===== src/rtl/bcd_pkg.sv =====
// Shared types and constants for the BCD accumulator datapath.
package bcd_pkg;

    localparam int unsigned DIGIT_W = 4;
    localparam logic [DIGIT_W-1:0] BCD_MAX  = 4'd9;
    localparam logic [DIGIT_W-1:0] BCD_CORR = 4'd6;

    typedef enum logic [1:0] {
        ST_IDLE = 2'd0,
        ST_ADD  = 2'd1,
        ST_DONE = 2'd2
    } state_t;

    function automatic logic is_bcd(input logic [DIGIT_W-1:0] d);
        return d <= BCD_MAX;
    endfunction

endpackage


===== src/rtl/bcd_digit_add.sv =====
// Single-digit BCD adder with carry in/out; purely combinational.
module bcd_digit_add
    import bcd_pkg::*;
(
    input  logic [DIGIT_W-1:0] a,
    input  logic [DIGIT_W-1:0] b,
    input  logic               cin,
    output logic [DIGIT_W-1:0] s,
    output logic               cout
);

    logic [DIGIT_W:0] raw;

    always_comb begin
        raw  = (DIGIT_W+1)'({1'b0, a}) + (DIGIT_W+1)'({1'b0, b}) + (DIGIT_W+1)'(cin);
        s    = raw[DIGIT_W-1:0];
        cout = 1'b0;
        if (raw > (DIGIT_W+1)'(BCD_MAX)) begin
            s    = raw[DIGIT_W-1:0] + BCD_CORR;
            cout = 1'b1;
        end
    end

endmodule


===== src/rtl/bcd_accumulator.sv =====
// BCD running-total accumulator: synchronised add/clear requests fold one
// digit into an NDIGITS-wide BCD total, one digit per clock.
module bcd_accumulator
    import bcd_pkg::*;
#(
    parameter int unsigned NDIGITS     = 2,
    parameter int unsigned SYNC_STAGES = 2
) (
    input  logic                       CLOCK_50,
    input  logic                       reset,
    input  logic [DIGIT_W-1:0]         operand_in,
    input  logic                       add_req,
    input  logic                       clr_req,
    output logic [DIGIT_W*NDIGITS-1:0] acc_bcd,
    output logic                       ovf,
    output logic                       invalid,
    output logic                       busy,
    output logic                       done
);

    localparam int unsigned ACC_W = DIGIT_W * NDIGITS;
    localparam int unsigned IDX_W = (NDIGITS > 1) ? $clog2(NDIGITS) : 1;
    localparam logic [IDX_W-1:0] LAST_IDX = IDX_W'(NDIGITS - 1);

    logic [SYNC_STAGES-1:0] add_sync;
    logic [SYNC_STAGES-1:0] clr_sync;
    logic                   add_prev;
    logic                   clr_prev;
    logic                   add_p;
    logic                   clr_p;

    state_t state;
    state_t state_next;

    logic [DIGIT_W-1:0] operand;
    logic [IDX_W-1:0]   idx;
    logic               carry;
    logic [DIGIT_W-1:0] cur_digit;
    logic [DIGIT_W-1:0] addend;
    logic [DIGIT_W-1:0] sum_digit;
    logic               sum_cout;

    // Sync chains and edge references reset to "high" so a request held
    // through reset must fall and rise again before it counts as an edge.
    always_ff @(posedge CLOCK_50) begin
        if (reset) begin
            add_sync <= '1;
            clr_sync <= '1;
            add_prev <= 1'b1;
            clr_prev <= 1'b1;
        end else begin
            add_sync[0] <= add_req;
            clr_sync[0] <= clr_req;
            for (int i = 1; i < int'(SYNC_STAGES); i++) begin
                add_sync[i] <= add_sync[i-1];
                clr_sync[i] <= clr_sync[i-1];
            end
            add_prev <= add_sync[SYNC_STAGES-1];
            clr_prev <= clr_sync[SYNC_STAGES-1];
        end
    end

    assign add_p = add_sync[SYNC_STAGES-1] & ~add_prev;
    assign clr_p = clr_sync[SYNC_STAGES-1] & ~clr_prev;

    always_ff @(posedge CLOCK_50) begin
        if (reset) begin
            state <= ST_IDLE;
        end else begin
            state <= state_next;
        end
    end

    always_comb begin
        state_next = state;
        if (clr_p) begin
            state_next = ST_IDLE;
        end else begin
            unique case (state)
                ST_IDLE: if (add_p && is_bcd(operand_in)) state_next = ST_ADD;
                ST_ADD:  if (idx == LAST_IDX) state_next = ST_DONE;
                ST_DONE: state_next = ST_IDLE;
                default: state_next = ST_IDLE;
            endcase
        end
    end

    always_comb begin
        busy = 1'b0;
        done = 1'b0;
        unique case (state)
            ST_ADD:  busy = 1'b1;
            ST_DONE: begin
                busy = 1'b1;
                done = 1'b1;
            end
            default: ;
        endcase
    end

    // Select the digit currently being updated.
    always_comb begin
        cur_digit = '0;
        for (int i = 0; i < int'(NDIGITS); i++) begin
            if (idx == IDX_W'(i)) cur_digit = acc_bcd[i*DIGIT_W +: DIGIT_W];
        end
        addend = (idx == '0) ? operand : '0;
    end

    bcd_digit_add u_digit_add (
        .a    (cur_digit),
        .b    (addend),
        .cin  (carry),
        .s    (sum_digit),
        .cout (sum_cout)
    );

    // Datapath registers; clear takes priority in every state.
    always_ff @(posedge CLOCK_50) begin
        if (reset) begin
            acc_bcd <= '0;
            ovf     <= 1'b0;
            invalid <= 1'b0;
            operand <= '0;
            idx     <= '0;
            carry   <= 1'b0;
        end else if (clr_p) begin
            acc_bcd <= '0;
            ovf     <= 1'b0;
            invalid <= 1'b0;
            idx     <= '0;
            carry   <= 1'b0;
        end else begin
            unique case (state)
                ST_IDLE: begin
                    if (add_p) begin
                        if (!is_bcd(operand_in)) begin
                            invalid <= 1'b1;
                        end else begin
                            operand <= operand_in;
                            invalid <= 1'b0;
                            idx     <= '0;
                            carry   <= 1'b0;
                        end
                    end
                end
                ST_ADD: begin
                    for (int i = 0; i < int'(NDIGITS); i++) begin
                        if (idx == IDX_W'(i)) acc_bcd[i*DIGIT_W +: DIGIT_W] <= sum_digit;
                    end
                    carry <= sum_cout;
                    idx   <= idx + IDX_W'(1);
                    // Flag the wrap together with the final digit so it is
                    // visible in the same cycle as done.
                    if (idx == LAST_IDX && sum_cout) ovf <= 1'b1;
                end
                default: ;
            endcase
        end
    end

    logic unused_width;
    assign unused_width = ^ACC_W;

endmodule

===== config.mk =====
export PLATFORM = ihp-sg13g2
export DESIGN_NAME = bcd_accumulator
export DESIGN_NICKNAME = d
export VERILOG_FILES = /design/src/rtl/bcd_pkg.sv /design/src/rtl/bcd_digit_add.sv /design/src/rtl/bcd_accumulator.sv
export SDC_FILE = /design/constraint.sdc
export NUM_CORES = 1
export LEC_CHECK = 0
export ABC_AREA = 0
export BUFFER_PORTS_ARGS = -buffer_cell sg13g2_buf_2
export CAP_MARGIN = 0
export CORE_MARGIN = 20
export CORE_UTILIZATION = 50
export CTS_CLUSTER_SIZE = 6
export DETAILED_ROUTE_END_ITERATION = 10
export PLACE_DENSITY = 0.71
export SETUP_SLACK_MARGIN = 0.5
export SYNTH_ARGS = -nofsm -noshare
export SYNTH_HDL_FRONTEND = slang
export SYNTH_HIERARCHICAL = 1
export SYNTH_SLANG_ARGS = --single-unit

===== constraint.sdc =====
create_clock -name CLOCK_50 -period 3.56 [get_ports CLOCK_50]
set_clock_uncertainty 0.2 [all_clocks]
set_input_delay 0.356 -clock CLOCK_50 [delete_from_list [all_inputs] [get_ports CLOCK_50]]
set_output_delay 0.356 -clock CLOCK_50 [all_outputs]
set_load 0.02 [all_outputs]

### Word level (Yosys, flattened, before mapping)

Cells that the tools add are included.

| word-level totals | value |
|---|---|
| output and inout port bits | 12 |
| logic and storage cells | 57 |
| flip-flop bits (word level) | 24 |

| operators by class | value |
|---|---|
| reduce and logical (&&, ||, !) cells | 13 |
| equal/unequal tests | 6 |
| add/sub/neg operators | 4 |
| bitwise logic cells | 6 |
| muxes and demuxes | 14 |
| magnitude comparators | 2 |

Operators with widths:

| cell | count |
|---|---|
| $mux 4 | 3 |
| $reduce_and 2->1 | 5 |
| $ne 2x2->1 const B | 4 |
| $mux 1 | 6 |
| $add 4x4->5 | 1 |
| $add 5x1->5 | 1 |
| $gt 5x4->1 const B | 1 |
| $add 4x3->4 const B | 1 |
| $le 4x4->1 const B | 1 |
| $mux 2 | 2 |
| $not 1->1 | 4 |
| $pmux 1 s2 | 2 |
| $pmux 2 s2 | 1 |
| $reduce_and 4->1 | 1 |
| $reduce_or 2->1 | 2 |
| $reduce_and 3->1 | 1 |
| $and 1x1->1 | 2 |
| $eq 2x1->1 const B | 1 |
| $eq 2x2->1 const B | 1 |
| $logic_and 1x1->1 | 2 |
| $logic_not 2->1 | 1 |
| $reduce_bool 2->1 | 1 |
| $add 1x1->1 const B | 1 |

### Longest topological paths before layout

Gate-level depths: netlist of the first run.

| depth | value |
|---|---|
| depth in word-level cells | 7 |
| depth in mapped cells | 12 |

### By module

Netlist of the first run, hierarchy kept.

By module, submodules not included:

| module | cells each | area an instance (um^2) | seq. area each (um^2) | times used |
|---|---|---|---|---|
| bcd_accumulator | 103 | 1,926.9 | 1,175.7 | 1 |
| bcd_digit_add | 112 | 1,064.8 | 0.0 | 1 |

### Least setup slack after synthesis of the first run

Ideal clock, no wire load.

| timing | value |
|---|---|
| kind | register to register |
| from | reg idx |
| to | reg acc_bcd[2] |
| arrival time | 1.520 ns |
| library setup time | 0.126 ns |
| cell stages (with the launch flop) | 12 |
| buffers on the path | 2 |
| path slack | 1.714 ns |
| path through | dfrbpq_1 > buf_1 > mux2_1 > o21ai_1 > buf_4 > nand3_1 > o21ai_1 > o21ai_1 > nor4_2 > nand3_1 > nand2_1 > a21oi_1 |

| on the way | value |
|---|---|
| word-level cells in the longest chain between the ends | 5 |
| elaborated cells between the ends (all ways) | 9 |

RTL lines:

| item | RTL line | RTL |
|---|---|---|
| start, declared | bcd_accumulator.sv:36 | `logic [IDX_W-1:0] idx;` |
| start signal, assigned | bcd_accumulator.sv:152 | `idx <= idx + IDX_W'(1);` |
| $mux 4 * | bcd_accumulator.sv:105 | `if (idx == IDX_W'(i)) cur_digit = acc_bcd[i*DIGIT_W +: DIGIT_W];` |
| via cur_digit[0] | bcd_accumulator.sv:38 | `logic [DIGIT_W-1:0] cur_digit;` |
| $add 4x4->5 * | bcd_digit_add.sv:15 | `raw = (DIGIT_W+1)'({1'b0, a}) + (DIGIT_W+1)'({1'b0, b}) + (DIGIT_W+1)'(cin);` |
| $add 5x1->5 * | bcd_digit_add.sv:15 |  |
| $add 4x3->4 or $gt 5x4->1 (tied branches) | bcd_digit_add.sv:19, bcd_digit_add.sv:18 |  |
| $mux 4 * | bcd_digit_add.sv:18 | `if (raw > (DIGIT_W+1)'(BCD_MAX)) begin` |
| via sum_digit[2] | bcd_accumulator.sv:40 | `logic [DIGIT_W-1:0] sum_digit;` |
| end signal, assigned by index | bcd_accumulator.sv:149 | `if (idx == IDX_W'(i)) acc_bcd[i*DIGIT_W +: DIGIT_W] <= sum_digit;` |
| end, declared | bcd_accumulator.sv:14 | `output logic [DIGIT_W*NDIGITS-1:0] acc_bcd,` |

The timed path passes the listed nets; every way through them passes the cells marked *.
A chain may end at the register's enable or synchronous reset.

### Worst setup path after layout of the first run

| timing | value |
|---|---|
| from | reg idx |
| to | reg acc_bcd[6] |

The elaborated chain is that of the path after synthesis.

==> metrics list, run 1 <==
- Worst supply voltage drop on vdd: 1760 uV
* Req. time, crit path: 3430 ps
- Status: completed
- CP Max Fanout: 6
* Flip-flop and latch count after synthesis: 24
- CTS tree: done
* Layout fillers: 337
- Setup violations remaining at the end of the flow were counted as 0.
- Class of the most critical setup path: flip-flop to flip-flop
- 20 I/O pins were placed.
* Shortest clock period the worst path allows after layout: 2040 ps
- 0 antenna diodes ended up in the layout.
* Setup crit start: idx
- Grt total ovfl: 0
- Type of destination of the critical path: flip-flop
- Worst-case headroom to the max-slew limit: 87.6%
- Num CTS Buffers: 5
- In this run the tool buffered the top-level ports with 19 buffer cells.
- Max Clock Freq: 490 MHz
- Core Util, Final: 61.5%
* Worst setup timing slack at the placement stage: 1540 ps
* Top FF cell, synth: dfrbpq_1
* Clock tree root driver cell: buf_4
- Wire length of the first global-routing pass: 8.96 mm
* Number of DRC markers after the initial detailed-route iteration: 57
- Counting every instance in the synthesized netlist gives 215.
* Maxcap violations: 0
- At the pin with the least slew margin, the transition time is 312 ps.
- The endpoint identified for the worst register-to-register timing path is acc_bcd[6].
- Largest net degree at the start of global routing: 9
* Clock slew seen by the registers of the worst setup and hold paths: 40 ps
- Pins over their fanout limit: 0
* Total negative slack: 0 ps
* Multi-input gate area: 1680 sq um
- Setup bufs post-CTS: 0
- Total Nets Final: 272
* Hold Startpoint: ovf
* Total number of vias: 1531
- Die ar.: 13800 sq um
* Area of the placeable core: 5520 sq um
* Area delta synth->final: 13.4%
- Hold repair after CTS inserted 0 buffers.
- Initial cell density of the core: 54.2%
* Clock insertion delay at the later pin of the skew report: 190 ps
- The number of antenna violations at the first check in global routing was 0.
* Data arrival time of the critical path: 1910 ps
* Endpoints failing hold: 0
- The number of gates resized after CTS was 0.
- Tap cell instance count: 0
- The routed design has 5.28 mm of wire.
- Chip Height: 117 um
* Drc violations: 0
- Detailed placement ended at an HPWL of 4.26 mm.
- In this run the horizontal extent of the chip is 117 um.
- Along the worst hold path, the cell count comes to 2.
- Final Max Tran Viols: 0
- Count of distinct cell types in the synthesized netlist: 31
- The setup check on the worst reg-to-reg path leaves a slack of 1520 ps.
- In this run the power density over the cells is 145 nW/um^2.
* Iteration count of the initial detailed-routing pass: 4
- The initialized floorplan defines 19 standard-cell rows.
- Number of global-route vias before repair: 1594
- H-Tree Depth: 2
* Worst reg2reg startpoint: idx
- For this run, the number of Yosys warnings is 4.
- Leakage: 139 nW
- Dividing the detail-routed wire length by the instance count gives 20.1 um.
- Hold/Removal Path Class: flip-flop to flip-flop
* Minimum setup slack in the final design: 1520 ps
- For this design, the sink count on the clock tree is 24.
* Number of nets still failing antenna checks after routing: 0
- In the final layout, flip-flops and latches occupy 1180 sq um.
- Number of cells on the worst reg-to-reg path: 10
* Setup crit start kind: flip-flop
* Bufs on Longest Clock Path: 2
- The share of the Yosys chip area taken by registers is 39.3%.
- The congestion estimate from routability-driven global placement came to 0.496.
* Post-synthesis instance area: 2990 sq um
- Worst Hold Path EP: ovf
- Setup repair after global routing left no endpoint under its margin.
- In the final layout, the share of cells above drive strength 1 is 11.1%.
- After detailed placement, the total cell area comes to 3320 sq um.
* Final cell area excluding filler cells: 3390 sq um
- Drt via density: 5.84
- Dividing the final minimum period by the clock period gives 57.3%.
* Average size of a mapped cell: 13.9 sq um
* Global-route usage over all layers: 5.60%
## cells in the mapped netlist (3+ instances only)
master	n	share of area (%)
a21o_1	4	1.7
a21oi_1	20	6.1
a22oi_1	6	2.2
and2_1	5	1.5
buf_1	9	2.2
dfrbpq_1	24	39
inv_1	5	0.91
mux2_1	9	5.5
nand2_1	29	7.0
nand2b_1	6	1.8
nand3_1	15	4.5
nand4_1	3	1.1
nor2_1	19	4.6
nor2b_1	14	4.2
nor3_1	3	0.91
o21ai_1	17	5.2
or2_1	6	1.8
xnor2_1	4	1.9
## stage by stage
step	power [mW]	cells	hold slack, ps
5_1_grt	0.508	262	101
3_3_place_gp	0.389	257	67.2
2_1_floorplan	0.382	238	66.5
4_1_cts	0.494	262	87.4
3_5_place_dp	0.389	257	70.8
6_report	0.491	262	83.8
## layer usage
metal	GRT usage, %	wire length (um)	vias to the layer above	part of all wire (%)
Metal4	0	131	0	2.5
Metal1	-	-	831	-
Metal2	14.0	2790	676	53
Metal3	9.02	2360	24	45
Metal5	0	0	-	0
## how the worst max path moves through the flow
stage          slack, ps          to  depth (start not counted)
2_1_floorplan       1710  acc_bcd[2]                         11
3_3_place_gp        1560  acc_bcd[6]                         10
3_5_place_dp        1540  acc_bcd[6]                         10
4_1_cts             1530  acc_bcd[6]                         10
5_1_grt             1330  acc_bcd[5]                         11
6_report            1520  acc_bcd[6]                         10
## logic make-up (layout without fill, tap and decap cells)
family / Yosys count / after routing / share of synthesized area, %
mux: 10 / 10 / 6.13
buf+inv: 18 / 42 / 4.43
xor+xnor: 4 / 4 / 1.94
other cells: 1 / 24 / 0.243
flops: 24 / 24 / 39.3
simple gates: 108 / 108 / 31.4
compound gates: 50 / 50 / 16.5
## state kept, by name, summed over array words and instances (netlist names)
register / flops
acc_bcd: 8
add_prev: 1
add_sync: 2
carry: 1
clr_prev: 1
clr_sync: 2
idx: 1
invalid: 1
operand: 4
ovf: 1
state: 2
## worst max-delay path, cell delays in order (launching register included)
cell and delay (ps):
dfrbpq_1 240, mux2_1 220, o21ai_1 260, buf_1 200
and2_1 170, a21o_1 120, a221oi_1 90, nor4_2 140
nand3_1 170, nand2_1 70, a21oi_1 60
## where the power goes
part / switching (mW) / internal (mW) / total, mW
clock: 0.0537 / 0.0517 / 0.106
combinational: 0.0135 / 0.00919 / 0.0227
sequential: 0.00106 / 0.361 / 0.362
## layout by cell type, fill, tap and decap left out
| cell | n |
|---|---|
| o21ai_1 | 17 |
| inv_2 | 1 |
| a221oi_1 | 1 |
| mux2_1 | 9 |
| nand3_1 | 15 |
| nor3_1 | 3 |
| a21oi_1 | 20 |
| a21o_1 | 4 |
| or2_1 | 6 |
| nor2b_1 | 14 |
| buf_2 | 19 |
| buf_4 | 5 |
| nand3b_1 | 1 |
| tiehi | 24 |
| nor2_1 | 19 |
| xnor2_1 | 4 |
| or4_1 | 2 |
| and4_1 | 1 |
| dfrbpq_1 | 24 |
| nand4_1 | 3 |
| buf_1 | 12 |
| nor4_1 | 1 |
| nand2_1 | 29 |
| mux2_2 | 1 |
| and2_1 | 5 |
| a21oi_2 | 2 |
| inv_1 | 5 |
| and3_1 | 2 |
| a22oi_1 | 6 |
| nand2b_1 | 6 |
| nor4_2 | 1 |
## area by class of cell
class                   count  share of cell area [%]
clock buffers               5                    2.14
flip-flops and latches     24                    34.7
repair buffers             31                    7.65
tie cells                  24                    5.13
inverters                   6                    1.02
multi-input cells         172                    49.4
Power figures use the tool's default switching activity.
==> run 2: changes to the inputs <==
- PLACE_DENSITY: 0.71 -> 0.73
- clock period: 3.56 -> 1.7 ns (I/O delays scaled with it)
==> run 2 against run 1 <==
Against the previous run:
- the run now ends with setup timing unresolved
- largest cell class unchanged
- register-to-register slack worse by 1700 ps
- hold slack got worse by 56 ps
- routed wire length is 17% higher
- global-route usage rose by 0.73 points
- final cell count rose by 21%
- core utilization up 9.8 points
- setup slack worse by 1700 ps
- highest routed layer unchanged
- sequential power rose by 110%
- flip-flop and latch count unchanged
- non-clock buffer count is 53 higher
==> metrics list, run 2 (synthesis results as in run 1) <==
- The number of antenna violations at the first check in global routing was 0.
- Worst supply voltage drop on vdd: 3830 uV
- The largest registers in the layout are acc_bcd: 8 flops, operand: 4 flops.
- For the worst setup path, the data required time is 1570 ps.
- The internal portion of the total power is 911 uW.
- The cell family contributing the most delay on the critical path is simple AND/OR/NAND/NOR gates.
* Worst path most repeated cell: buf_2
- Bufs on Longest Clock Path: 2
- From synthesis to final layout, the design area changed by 31.4%.
- Part of the total power dissipated in combinational logic: 5.3%
- Pins over their fanout limit: 0
* Shortest clock period the worst path allows after layout: 1840 ps
* CTS tree: done
- Global routing finished with a remaining overflow of 0.
- Area post-placement: 3650 sq um
* Clock slew seen by the registers of the worst setup and hold paths: 50 ps
- For this design the static power due to leakage is 115 nW.
- 20 I/O pins were placed.
- Power after layout: 1.07 mW
* Minimum setup slack in the final design: -144 ps
- Die ar.: 13800 sq um
- Failing checks: setup timing
- Traced cell by cell, the critical path runs through mux2_1 -> o21ai_1 -> buf_1 -> buf_2 -> and4_1 -> buf_2 -> xnor2_1 -> nor3_1 -> or4_1 -> nand2_1 -> a21oi_2.
- Num CTS Buffers: 5
- Data arrival time of the critical path: 1720 ps
- The number of pins exceeding their max-slew limit in the final report is 0.
- Of the cells placed in the final design, the portion with a size suffix greater than 1 is 17.6%.
- Count of input and output buffers: 19
* Routed wire length: 6.18 mm
* Final cell area excluding filler cells: 3930 sq um
- Among all stages on the critical path, the largest delay is contributed by or4_1.
- After detailed routing, the number of remaining DRC violations is 0.
- From bottom edge to top edge, the die measures 117 um.
- Setup crit start kind: flip-flop
- The routed layout has 1762 vias.
- Status: complete, but fails checks
- The count of nets left with antenna violations once routing finished came out at 0.
- Transition time at the pin with the least slew margin: 258 ps
* Final HPWL DP: 4.80 mm
- Routability Congestion: 0.473
* Layout fillers: 294
- The number of buffers and inverters on the critical path is 3.
* CP Max Fanout: 3
* Type of destination of the critical path: flip-flop
- Initial cell density of the core: 54.2%
- The routed design uses 235 um of Metal4 wire.
- Across every metal layer, demand over resource in global routing totals 6.33%.
- Sequential Power Share: 71.2%
* Max Clock Freq: 542 MHz
- The worst path uses 108% of the clock period.
- Largest register by flop count: acc_bcd
- Final setup viols: 8
- Iteration count of the initial detailed-routing pass: 4
- Summed over all nets, wire length on Metal3 after detailed routing comes to 2.35 mm.
* Pwr/cell area: 271 nW/um^2
- Drt via density: 5.54
* Area of the placeable core: 5520 sq um
- The critical path is of the flip-flop to flip-flop type.
- Commonest non-fill, non-tap cell in the layout: buf_1
- For this block, wires on Metal2 add up to 3.59 mm.
* Number of DRC markers after the initial detailed-route iteration: 63
- Tap cell instance count: 0
- Across all hold checks on the routed design, the worst slack comes to 28.1 ps.
- The tree is rooted in a buf_4.
* Total net switching power: 155 uW
- Number of flip-flops in the largest register: 8
* Width of the die: 117 um
- Setup repair after global routing could not meet its margin everywhere.
* Largest net degree at the start of global routing: 9
- Total negative slack: -818 ps
- Maxcap violations: 0
* Hold/Removal Path Class: input pin to flip-flop
- At the placement stage, the worst setup path has a slack of -117 ps.
* Worst-case headroom to the max-slew limit: 89.7%
- The via count of the first global-routing pass is 1739.
* Slowest Stage Delay on Critical Path: 240 ps
- Average wire length per cell after detail routing: 19.4 um
- Proportion of total power due to net switching: 14.6%
* Count of antenna diodes in the layout: 0
- For this design, the sink count on the clock tree is 24.
- Per report_power, the clock group accounts for 23.5% of the total.
- The first global-routing pass estimated 10.1 mm of wire.
* H-Tree Depth: 2
- Most frequent cells in the layout: buf_1, buf_2, nand2_1
* Clock insertion delay at the later pin of the skew report: 190 ps
- The floorplan has 19 rows.
* Total Nets Final: 325
- Endpoints failing hold: 0
==> run 2: cell count changes in the layout (fill, tap and decap cells not counted), moves of 2 or more <==
cell and change:
buf_2 +10, nand2_1 -3, a21oi_1 -4, buf_4 +2
dlygate4sd3_1 +3, a21oi_2 +4, nor2b_2 +3, nor2b_1 -3
buf_1 +40, nand2_2 +3
==> run 2: routing by layer <==
metal	GRT usage (%)	vias to the layer above	part of all wire, %
Metal5	0	-	0
Metal4	0	0	3.8
Metal3	8.89	50	38
Metal2	17.6	769	58
Metal1	-	943	-
==> run 2: cell type report <==
type / instances / area, sq um / share of cell area [%]
clock buffer: 8 / 94.3 / 2.40
inverter: 6 / 34.5 / 0.877
multi-input combinational: 172 / 1730 / 44.0
sequential: 24 / 1180 / 29.9
tie: 24 / 174 / 4.43
timing repair buffer: 84 / 720 / 18.3
==> run 2: final timing paths <==
kind                  to  slack, ps           from  depth (start not counted)
max           acc_bcd[7]       -140            idx                         11
min           operand[0]         30  operand_in[0]                          3
max reg2reg   acc_bcd[7]       -140            idx                         11
min reg2reg  clr_sync[1]         80    clr_sync[0]                          1
==> run 2: power by group through the flow <==
stage / clock, mW / combinational, mW / sequential (mW)
2_1_floorplan: 0 / 0.0343 / 0.768
3_3_place_gp: 0 / 0.0492 / 0.768
3_5_place_dp: 0 / 0.0493 / 0.768
4_1_cts: 0.254 / 0.0546 / 0.759
5_1_grt: 0.276 / 0.0629 / 0.758
6_report: 0.250 / 0.0569 / 0.759
==> run 2: repair_timing <==
item	4_1_cts	5_1_grt
setup buffers	5	4
endpoints found under the setup margin	12	10
resized for setup	5	9
hold endpoints to repair	6	0
pin swaps	11	10
hold buffers	3	0
==> run 2: metrics by stage <==
step,std cells,utilization (%)
after floorplan,238,-
after global placement,298,66.1
after detailed placement,298,66.1
after CTS,314,69.9
after global routing,318,71.3
final,318,71.3
==> run 2: worst register-to-register path, stage delays in order, from the launching register on <==
cell	delay (ps)
dfrbpq_2	200
mux2_1	170
o21ai_1	170
buf_1	120
buf_2	90
and4_1	170
buf_2	110
xnor2_1	90
nor3_1	50
or4_1	240
nand2_1	60
a21oi_2	60
==> run 3: changes to the inputs <==
- PLACE_DENSITY: 0.73 -> 0.75
- SYNTH_HIERARCHICAL: 1 -> not set
==> run 3 against run 2 <==
Against the previous run:
- the flow now finishes without violations
- register-to-register slack better by 220 ps
- sequential share of layout area up 3.5 points
- fmax up 13%
- clock power about the same
- sequential power about the same
- synthesized cell count down 19%
- critical path depth down 2
- hold slack better by 36 ps
- setup slack better by 220 ps
- first-iteration DRC count up 70%
- critical endpoint is now acc_bcd[6]
- largest power group unchanged
- highest routed layer unchanged
==> metrics list, run 3 <==
* Status: completed
- Leading post-synthesis cells by instance count: dfrbpq_1, o21ai_1, nor2_1
* Clock insertion delay at the later pin of the skew report: 190 ps
- STA puts the critical path data arrival time at 1500 ps.
- Shortest clock period the worst path allows after layout: 1630 ps
* Final HPWL DP: 3.97 mm
- Max Clock Freq: 615 MHz
- The number of pins exceeding their max-slew limit in the final report came to 0.
* Initial cell density of the core: 53.4%
- Among all flip-flop cells after synthesis, the most frequent one is dfrbpq_1.
- Count of buffering cells on the critical path with inverters included: 1
- The congestion estimate from routability-driven global placement came to 0.483.
- The register with the most flip-flops in the layout has 8 of them.
* Post-synthesis instance area: 2600 sq um
* Sequential share of the synthesized area: 45.3%
- The layer flagged by global routing as most heavily used is Metal2.
* Drt via density: 5.77
- For this run, the number of Yosys warnings is 1.
* Tap cell instance count: 0
- The clock passes through at most 2 buffers.
- The slowest stage of the critical path belongs to the cell dfrbpq_2.
- The critical path starts at carry.
- Pins over their fanout limit: 0
- The die is 112 um tall.
* Routed wire length: 5.67 mm
- Hold Startpoint: reset
- Summing all multi-input logic gate instances after layout gives 1400 sq um.
* Global-route usage over all layers: 6.35%
- H-Tree Depth: 2
- CTS saw 24 sinks.
- Pwr/cell area: 307 nW/um^2
- Largest net degree at the start of global routing: 9
* Count of antenna diodes in the layout: 0
- Setup repair after global routing could not meet its margin everywhere.
* Largest register by flop count: acc_bcd
- The floorplan step set the die width to 112 um.
- Setup total negative slack on the finished layout was measured at 0 ps.
- Transition time at the pin with the least slew margin: 294 ps
* Maxcap violations: 0
- Top-Level Pins: 20
- CP Max Fanout: 8
* Class of the most critical setup path: flip-flop to flip-flop
* Rows: 18
* Share of layout cells above drive strength 1: 23.8%
- Grouping stages by cell kind, the critical path spends the most delay in compound AO/OA/AOI/OAI gates.
- Of the total power, the clock network draws 23.1%.
* Metal3 global-route usage: 8.14%
- STA puts the critical path data required time at 1570 ps.
- Multiplexer share of the synthesized area: 2.80%
- Grt total ovfl: 0
- Leaving out fill and tap cells, the most frequent cell in the layout is buf_1.
- The most common cell in the synthesized netlist is dfrbpq_1.
* Clock tree root driver cell: buf_4
- The largest registers in the layout are acc_bcd: 8 flops, operand: 4 flops.
- Storage element area: 1190 sq um
* Hold/Removal Path Class: input pin to flip-flop
- Core Util, Final: 73.0%
- Type of destination of the critical path: flip-flop
- Buffers placed on the I/O ports in this run total 19.
- Summing the areas of all and, or, nand and nor instances in the mapped netlist gives 27.7% of the synthesized area.
* Proportion of total power due to net switching: 15.4%
- Cells taking the most area after synthesis: dfrbpq_1, o21ai_1, nor2_1
- Worst path most repeated cell: o21ai_1
* CTS tree: done
- Largest area contributor in the synthesized netlist: dfrbpq_1
* List of cells traversed by the critical path: o21ai_1 -> a21oi_2 -> o21ai_1 -> a221oi_1 -> buf_2 -> o21ai_1 -> nand3_1 -> o21ai_1 -> o21ai_1
- Relative to the synthesized area, the layout overhead comes to 36.9%.
* Count of distinct cell types in the synthesized netlist: 28
- Total net switching power: 168 uW
* Flip-flop and latch count after synthesis: 24
- TritonCTS created 5 clock buffers.
- Synthesized instance count: 175
- For this run, global-route usage on Metal4 was measured as 0.156%.
- Most frequent cells in the layout: buf_1, buf_2, tiehi
- Leakage: 101 nW
- Average size of a mapped cell: 14.8 sq um
- In this run the tightest slew margin relative to its limit is 88.3%.
* Slowest Stage Delay on Critical Path: 190 ps
* Worst reg2reg startpoint: carry
- Once detail routing completed, the nets flagged for antenna violations numbered 0.
* Iteration count of the initial detailed-routing pass: 4
- Wire length of the first global-routing pass: 8.73 mm
- Final setup viols: 0
- Fill cells in the final layout number 244.
* Total Nets Final: 280
- For this block, the initial DRC count from the detailed router was 107.
* Antenna violations before repair: 0
- Worst supply voltage drop on vdd: 4840 uV
* Setup crit start kind: flip-flop
- Part of the total power dissipated in combinational logic: 7.1%
- Summing the areas of all compound-gate instances in the mapped netlist gives 15.9% of the synthesized area.
* Clock slew seen by the registers of the worst setup and hold paths: 50 ps
- For this run, design rule violations remaining after detail routing come to 0.
- Global routing usage on Metal2: 18.6%
- The floorplan step defined a die boundary enclosing 12600 sq um.
- Summed over its instances, the top area cell type makes up 45.3% of the synthesized netlist area.
* Largest family of logic cells by synthesized area: simple AND/OR/NAND/NOR gates
* P_int: 923 uW
- Average wire length per cell after detail routing: 20.8 um
* Area of the placeable core: 4870 sq um
* Area share of xor/xnor cells in the synthesized design: 4.47%
- The final number of hold-violating endpoints came to 0.
- Sequential Power Share: 69.8%
- Total number of vias: 1575
- In the finished design, the share of the clock period the worst path needs comes to 95.6%.
* Number of global-route vias before repair: 1469
[run 3: routing by layer]
layer | wire length (um) | up-vias
Metal1 | - | 780
Metal2 | 3020 | 696
Metal3 | 2170 | 99
Metal4 | 474 | 0
Metal5 | 0 | -
[run 3: kinds of logic (layout without fill, tap and decap cells)]
logic type	after synthesis	in the layout
other	1	24
xor gates and xnor gates	8	8
muxes	4	4
DFF	24	24
buffers and inverters	11	86
AOI/OAI and AO/OA	42	42
and+or+nand+nor	85	85
[run 3: cell type report]
| type | count | share of cell area [%] |
|---|---|---|
| multi-input combinational | 139 | 39.4 |
| sequential | 24 | 33.5 |
| timing repair buffer | 72 | 18.5 |
| tie | 24 | 4.90 |
| clock buffer | 8 | 2.65 |
| inverter | 6 | 1.07 |
[run 3: power groups by stage]
stage                     Sequential, mW  Clock, mW  Combinational, mW
after global placement             0.770          0             0.0549
after CTS                          0.761      0.259             0.0722
final                              0.762      0.252             0.0773
after floorplan                    0.770          0             0.0403
after global routing               0.761      0.282             0.0846
after detailed placement           0.771          0             0.0569
[run 3: timing repair]
| item | CTS | global route |
|---|---|---|
| pin swaps | 16 | 21 |
| endpoints found under the setup margin | 16 | 15 |
| hold endpoints to repair | 6 | 0 |
| hold buffers | 7 | 0 |
| setup buffers | 21 | 11 |
| gates resized for setup | 17 | 15 |
[run 3: stage by stage]
stage	setup slack [ps]	cell area [sq um]	hold slack (ps)	power, mW	std cells
3_3_place_gp	48.5	2990	67.7	0.825	226
5_1_grt	-16.7	3550	96.0	1.13	273
4_1_cts	99.2	3410	68.4	1.09	262
3_5_place_dp	-8.31	2990	72.6	0.828	226
6_report	74.6	3550	64.2	1.09	273
2_1_floorplan	137	2770	66.5	0.811	198
[run 3: worst reg2reg max path: stages, from the launching register on]
cell and delay (ps):
dfrbpq_2 190, o21ai_1 110, a21oi_2 90, o21ai_1 190
a221oi_1 120, buf_2 140, o21ai_1 100, nand3_1 100
o21ai_1 160, o21ai_1 100
[run 3: final timing paths]
| kind | end | slack (ps) | cells after the start |
|---|---|---|---|
| setup / recovery | acc_bcd[6] | 70 | 9 |
| hold / removal | operand[0] | 60 | 3 |
| setup reg to reg | acc_bcd[6] | 70 | 9 |
| hold reg to reg | clr_sync[1] | 90 | 1 |
